--- src/rtl/spi_cmd_ram.sv ---
// SPI command RAM: decodes 2-bit-opcode command words into writes/reads of a register array and
// returns read data through a tx_valid/tx_ready handshake with overrun and timeout status.
module spi_cmd_ram #(
   parameter int unsigned DATA_W     = 8,
   parameter int unsigned ADDR_W     = 8,
   parameter int unsigned MEM_DEPTH  = 256,
   parameter int unsigned AUTO_INC   = 1,
   parameter int unsigned TX_TIMEOUT = 16
) (
   input  logic              clk,
   input  logic              rst_n,
   input  logic [DATA_W+1:0] din_i,
   input  logic              rx_valid_i,
   input  logic              tx_ready_i,
   output logic [DATA_W-1:0] dout_o,
   output logic              tx_valid_o,
   output logic              overrun_o,
   output logic              timeout_err_o
);

   localparam int unsigned IDX_W = (MEM_DEPTH > 1) ? $clog2(MEM_DEPTH) : 1;
   localparam int unsigned CNT_W = (TX_TIMEOUT > 0) ? $clog2(TX_TIMEOUT + 1) : 1;
   localparam logic [ADDR_W-1:0] ADDR_LAST = ADDR_W'(MEM_DEPTH - 1);
   localparam logic [CNT_W-1:0]  CNT_MAX   = CNT_W'(TX_TIMEOUT);

   typedef enum logic {StIdle, StTxWait} state_e;

   state_e              state_q, state_d;
   logic [DATA_W-1:0]   dout_q, dout_d;
   logic [ADDR_W-1:0]   wr_addr_q, wr_addr_d;
   logic [ADDR_W-1:0]   rd_addr_q, rd_addr_d;
   logic [CNT_W-1:0]    cnt_q, cnt_d;
   logic                overrun_q, overrun_d;
   logic                timeout_err_q, timeout_err_d;
   logic                mem_we;
   logic [DATA_W-1:0]   mem_q [MEM_DEPTH];

   logic [1:0]          opcode;
   logic [DATA_W-1:0]   payload;
   logic                wr_in_range, rd_in_range;
   logic [CNT_W-1:0]    cnt_inc;

   assign opcode      = din_i[DATA_W+1:DATA_W];
   assign payload     = din_i[DATA_W-1:0];
   assign wr_in_range = 32'(wr_addr_q) < MEM_DEPTH;
   assign rd_in_range = 32'(rd_addr_q) < MEM_DEPTH;
   assign cnt_inc     = cnt_q + 1'b1;

   // Wraps at the last implemented word; out-of-range addresses just count upward.
   function automatic logic [ADDR_W-1:0] next_addr(input logic [ADDR_W-1:0] a);
      return (a == ADDR_LAST) ? '0 : a + 1'b1;
   endfunction

   always_comb begin
      state_d       = state_q;
      dout_d        = dout_q;
      wr_addr_d     = wr_addr_q;
      rd_addr_d     = rd_addr_q;
      cnt_d         = cnt_q;
      overrun_d     = overrun_q;
      timeout_err_d = timeout_err_q;
      mem_we        = 1'b0;

      if (state_q == StTxWait) begin
         if (tx_ready_i) begin
            state_d = StIdle;
         end else if (TX_TIMEOUT > 0) begin
            cnt_d = cnt_inc;
            if (cnt_inc == CNT_MAX) begin
               state_d       = StIdle;
               timeout_err_d = 1'b1;
            end
         end
      end

      if (rx_valid_i) begin
         unique case (opcode)
            2'b00: wr_addr_d = payload[ADDR_W-1:0];
            2'b01: begin
               mem_we = wr_in_range;
               if (AUTO_INC != 0) wr_addr_d = next_addr(wr_addr_q);
            end
            2'b10: rd_addr_d = payload[ADDR_W-1:0];
            2'b11: begin
               // State as sampled decides; a same-edge tx_ready does not free the slot.
               if (state_q == StIdle) begin
                  dout_d  = rd_in_range ? mem_q[rd_addr_q[IDX_W-1:0]] : '0;
                  state_d = StTxWait;
                  cnt_d   = '0;
                  if (AUTO_INC != 0) rd_addr_d = next_addr(rd_addr_q);
               end else begin
                  overrun_d = 1'b1;
               end
            end
            default: ;
         endcase
      end
   end

   always_ff @(posedge clk or negedge rst_n) begin
      if (!rst_n) begin
         state_q       <= StIdle;
         dout_q        <= '0;
         wr_addr_q     <= '0;
         rd_addr_q     <= '0;
         cnt_q         <= '0;
         overrun_q     <= 1'b0;
         timeout_err_q <= 1'b0;
      end else begin
         state_q       <= state_d;
         dout_q        <= dout_d;
         wr_addr_q     <= wr_addr_d;
         rd_addr_q     <= rd_addr_d;
         cnt_q         <= cnt_d;
         overrun_q     <= overrun_d;
         timeout_err_q <= timeout_err_d;
      end
   end

   // Storage is deliberately left out of reset so contents survive it.
   always_ff @(posedge clk) begin
      if (mem_we) mem_q[wr_addr_q[IDX_W-1:0]] <= payload;
   end

   assign dout_o        = dout_q;
   assign tx_valid_o    = (state_q == StTxWait);
   assign overrun_o     = overrun_q;
   assign timeout_err_o = timeout_err_q;

endmodule

--- config.mk ---
export PLATFORM = ihp-sg13g2
export DESIGN_NAME = spi_cmd_ram
export DESIGN_NICKNAME = d
export VERILOG_FILES = /design/src/rtl/spi_cmd_ram.sv
export SDC_FILE = /design/constraint.sdc
export NUM_CORES = 2
export LEC_CHECK = 0
export ABC_CLOCK_PERIOD_IN_PS = 1950
export BUFFER_PORTS_ARGS = -buffer_cell sg13g2_buf_2
export CAP_MARGIN = 20
export CORE_UTILIZATION = 45
export DETAILED_ROUTE_END_ITERATION = 8
export GPL_TIMING_DRIVEN = 1
export PLACE_DENSITY = 0.61
export SLEW_MARGIN = 20
export SYNTH_ARGS = -nofsm -noshare
export SYNTH_HDL_FRONTEND = slang
export SYNTH_SLANG_ARGS = --single-unit
--- constraint.sdc ---
create_clock -name clk -period 1.95 [get_ports clk]
set_input_delay 0.4875 -clock clk [delete_from_list [all_inputs] [get_ports clk]]
set_output_delay 0.4875 -clock clk [all_outputs]
set_load 0.05 [all_outputs]
==> results by stage <==
Outcome:
- The flow ran to the end, but the final reports show violations.
- The final reports fail on fanout limit, setup timing.

Route:
- Dividing the detail-routed via count by the number of cells gives 6.24.
- The number of iterations in the first detailed-routing pass is 5.
- In the final routing, the length of wire on Metal2 measures 207 mm.
- The Metal3 wirelength from detailed routing is 206 mm.
- For this block, the via count after detailed routing is 62,000.
- For this block, the initial DRC count from the detailed router was 3,439.
- After detailed routing, the total wire length is 428 mm.
- The wire length on Metal4 is 14.3 mm.
- After detailed routing, the number of remaining DRC violations is 0.
- The average wire per cell in the routed design is 43.1 um.
- Once detail routing completed, the nets flagged for antenna violations numbered 0.

STA:
- In the finished design, the share of the clock period the worst path needs comes to 1.08.
- Setup violations remaining at the end of the flow were counted as 7.
- The final critical-path required period is 2.10 ns.
- The final number of max-transition violations is 0.
- The max-fanout violation count is 1.
- The largest clock skew in the final design is 0.0246 ns.
- Setup repair after global routing could not meet its margin everywhere.
- The transition at the pin with the smallest max-transition slack is 0.552 ns.
- The final count of hold timing violations came to 0.
- The maximum achievable frequency is 476 MHz.
- After layout, the worst setup slack is -0.150 ns.
- In this run the tightest slew margin relative to its limit is 0.780.

Clock network:
- The hold buffer count at CTS is 0.
- The number of buffers created by CTS is 342.
- The level count of the clock H-tree is 6.
- After clock tree synthesis, the clock-pin slew on the worst setup and hold paths is 0.03 ns.
- The CTS tree is done.
- The clock reaches the later pin of the worst-skew pair after 0.48 ns.
- In this run the deepest clock path goes through 4 buffers.
- The clock net in this run drives a total of 2,080 sinks.
- CTS placed an instance of sg13g2_buf_16 at the clock tree root.

Global route:
- The initial antenna violation count was 7.
- For this run, the total global-route usage over all layers was measured as 0.119.
- The via count of the first global-routing pass is 66,800.
- The overall overflow remaining after global route is 0.
- The pin count of the biggest net entering global routing is 17.
- The first-pass GRT wire length is 599 mm.

Setup path:
- The worst register-to-register path has a depth of 12.
- The maximum fanout encountered on the critical timing path is 8.
- The worst register-to-register path ends at dout_o[2]$_DFFE_PN0P_.
- The data arrival time of the worst path is 2.44 ns.
- The startpoint identified for the worst register-to-register timing path is rd_addr_q[0]$_DFFE_PN0P_.
- The critical path required time is 2.29 ns.
- The critical path is of the register to register type.
- The nature of the critical path startpoint is a register.
- The worst reg-to-reg setup slack is -0.15 ns.
- The worst setup path is captured at a register.
- The start point of the critical path is rd_addr_q[0]$_DFFE_PN0P_.

Power and ir drop:
- The leakage power is 13,200 nW.
- Across the VDD grid, the largest voltage drop is 20.9 mV.
- The total power per unit cell area is 528 nW/um^2.

Cells and area:
- The number of fill cells in the layout is 20,100.
- The share of cells above drive strength 1 is 0.136.
- The post-layout instance count excluding filler cells is 9,934.
- In the layout the commonest cells are sg13g2_mux2_1 (2,180), sg13g2_dfrbpq_1 (2,076), sg13g2_tiehi (2,048).
- The area of the multi-input gates is 69,000 sq um.
- The number of antenna diodes in the final layout is 0.
- At the end of the flow the core is filled with cells to 0.547.
- Leaving out fill and tap cells, the most frequent cell in the layout is sg13g2_mux2_1.
- The final layout contains 9,932 nets.
- Compared with the post-synthesis result, the final layout area differs by 20.9%.
- Registers take 102,000 sq um.

Die:
- The core box area is 405,000 sq um.
- The number of I/O pins is 25.
- From bottom edge to top edge, the die measures 674 um.
- For this configuration, the core starts out at a cell density of 0.453.
- The total die area is 454,000 sq um.
- Measured along the x axis, the die boundary spans 674 um.
- The inserted tap cell count is 0.
- The floorplan row count is 168.

Yosys:
- The cell count after synthesis came out at 6,879.
- The portion of synthesized area spent on multiplexers is 0.310.
- The share of synthesized area occupied by flip-flops and latches is 0.555.
- The average instance in the mapped netlist occupies 26.7 sq um.
- Of the total synthesized cell area, the portion taken by XOR and XNOR cells is 0.0000790.
- The number of warnings issued by yosys is 1.
- The dominant combinational cell family by area after synthesis is multiplexers.
- The mapped netlist covers 184,000 sq um.
- Counting flops and latches in the post-synthesis netlist gives 2,080.
- Synthesis instantiated 39 different standard cells from the library.
- Of the total synthesized cell area, the portion taken by AND, OR, NAND and NOR gates is 0.0396.
- The compound-cell area share of the yosys netlist is 0.0249.

Placement:
- Routability-driven placement finished with a final weighted congestion of 0.505.
- After legalization and detailed placement, the total HPWL measured 325 mm.
- Including well taps, the total number of placed cells is 9,535.
- The count of buffers inserted at the top-level ports is 24.

Hold path:
- The worst hold path begins at din_i[8].
- The path category of the worst min-delay check is primary input to register.
- For hold timing, the worst endpoint is wr_addr_q[6]$_DFFE_PN0P_.
- The number of cells on the worst hold path is 2.

Flow run:
- The max-cap violation count is 0.
## metal layers
layer,track usage,part of all wire
Metal2,0.263,0.48
Metal3,0.209,0.48
Metal4,0.00518,0.033
Metal5,0.000712,0.0023
## report_power, final
part	switching [mW]	internal (mW)
clock	13.5	26.7
sequential	0.828	60.5
combinational	7.41	8.11
total	21.8	95.4
## cells by family after synthesis
| group | Yosys count |
|---|---|
| AO/OA/AOI/OAI | 438 |
| XOR/XNOR | 1 |
| buffers and inverters | 886 |
| flip-flops | 2080 |
| multiplexers | 2639 |
| other | 1 |
| AND/OR/NAND/NOR | 834 |
## worst max-delay path, cell delays in order, from the launching register on
cell	delay, ns
sg13g2_dfrbpq_2	0.23
sg13g2_buf_8	0.11
sg13g2_buf_16	0.08
sg13g2_buf_8	0.11
sg13g2_buf_8	0.12
sg13g2_mux4_1	0.23
sg13g2_a22oi_1	0.23
sg13g2_a21oi_2	0.20
sg13g2_a21oi_2	0.18
sg13g2_o21ai_1	0.10
sg13g2_a221oi_1	0.16
sg13g2_buf_2	0.15
sg13g2_a221oi_1	0.05
## synthesized netlist by cell type (all sizes together)
| cell type | number | share of area |
|---|---|---|
| nor3 | 51 | 0.0027 |
| and4 | 4 | 0.00032 |
| a21oi | 62 | 0.0031 |
| mux2 | 2190 | 0.22 |
| nand2b | 139 | 0.0069 |
| or4 | 13 | 0.0010 |
| a22oi | 91 | 0.0054 |
| xnor2 | 1 | 0.000079 |
| nand3 | 74 | 0.0037 |
| mux4 | 449 | 0.093 |
| nand4 | 12 | 0.00071 |
| inv | 27 | 0.00086 |
| o21ai | 197 | 0.0097 |
| and2 | 29 | 0.0014 |
| buf | 859 | 0.070 |
| and3 | 4 | 0.00028 |
| nor2 | 167 | 0.0067 |
| nand3b | 2 | 0.00014 |
| nor2b | 54 | 0.0028 |
| a221oi | 70 | 0.0055 |
| dfrbpq | 2080 | 0.55 |
| nand2 | 238 | 0.010 |
| a21o | 18 | 0.0012 |
| tiehi | 1 | 0.000040 |
| or3 | 5 | 0.00035 |
| nor4 | 20 | 0.0014 |
| or2 | 22 | 0.0011 |
## sequential cells by signal (all words and copies together) (netlist names)
| register | cells |
|---|---|
| cnt_q | 5 |
| timeout_err_o | 1 |
| mem_q | 2048 |
| overrun_o | 1 |
| rd_addr_q | 8 |
| wr_addr_q | 8 |
| tx_valid_o | 1 |
| dout_o | 8 |
## cell type report
class,instances,area share
repair buffers,1507,0.0890
tie cells,2048,0.0670
flip-flops and latches,2080,0.459
clock inverters,2,0.0000490
clock buffers,358,0.0732
inverters,27,0.000719
multi-input cells,3912,0.311
## repair_timing
item | 4_1_cts | 5_1_grt
gates resized for setup | 141 | 44
setup buffers | 33 | 11
pin swaps | 55 | 35
setup endpoints to repair | 8 | 17
## how the worst max path moves through the flow
stage	endpoint	slack [ns]
2_1_floorplan	mem_q[145][5]$_DFFE_PP_	0.30
3_3_place_gp	dout_o[2]$_DFFE_PN0P_	-0.55
3_5_place_dp	dout_o[2]$_DFFE_PN0P_	-0.53
4_1_cts	dout_o[1]$_DFFE_PN0P_	-0.19
5_1_grt	dout_o[1]$_DFFE_PN0P_	-0.24
6_report	dout_o[2]$_DFFE_PN0P_	-0.15
## per-stage QoR
stage	cell area, sq um	total power, mW	TNS (ns)	setup slack (ns)	hold WS [ns]
finish	222000	117	-0.686	-0.150	0.261
global route	222000	120	-1.29	-0.236	0.111
CTS	222000	117	-0.840	-0.186	0.111
detailed placement	204000	76.6	-14.02	-0.525	0.301
global placement	204000	76.5	-11.80	-0.550	0.282
floorplan	199000	71.7	0	0.304	0.270
Note: power is estimated with default switching activity, not from simulation.
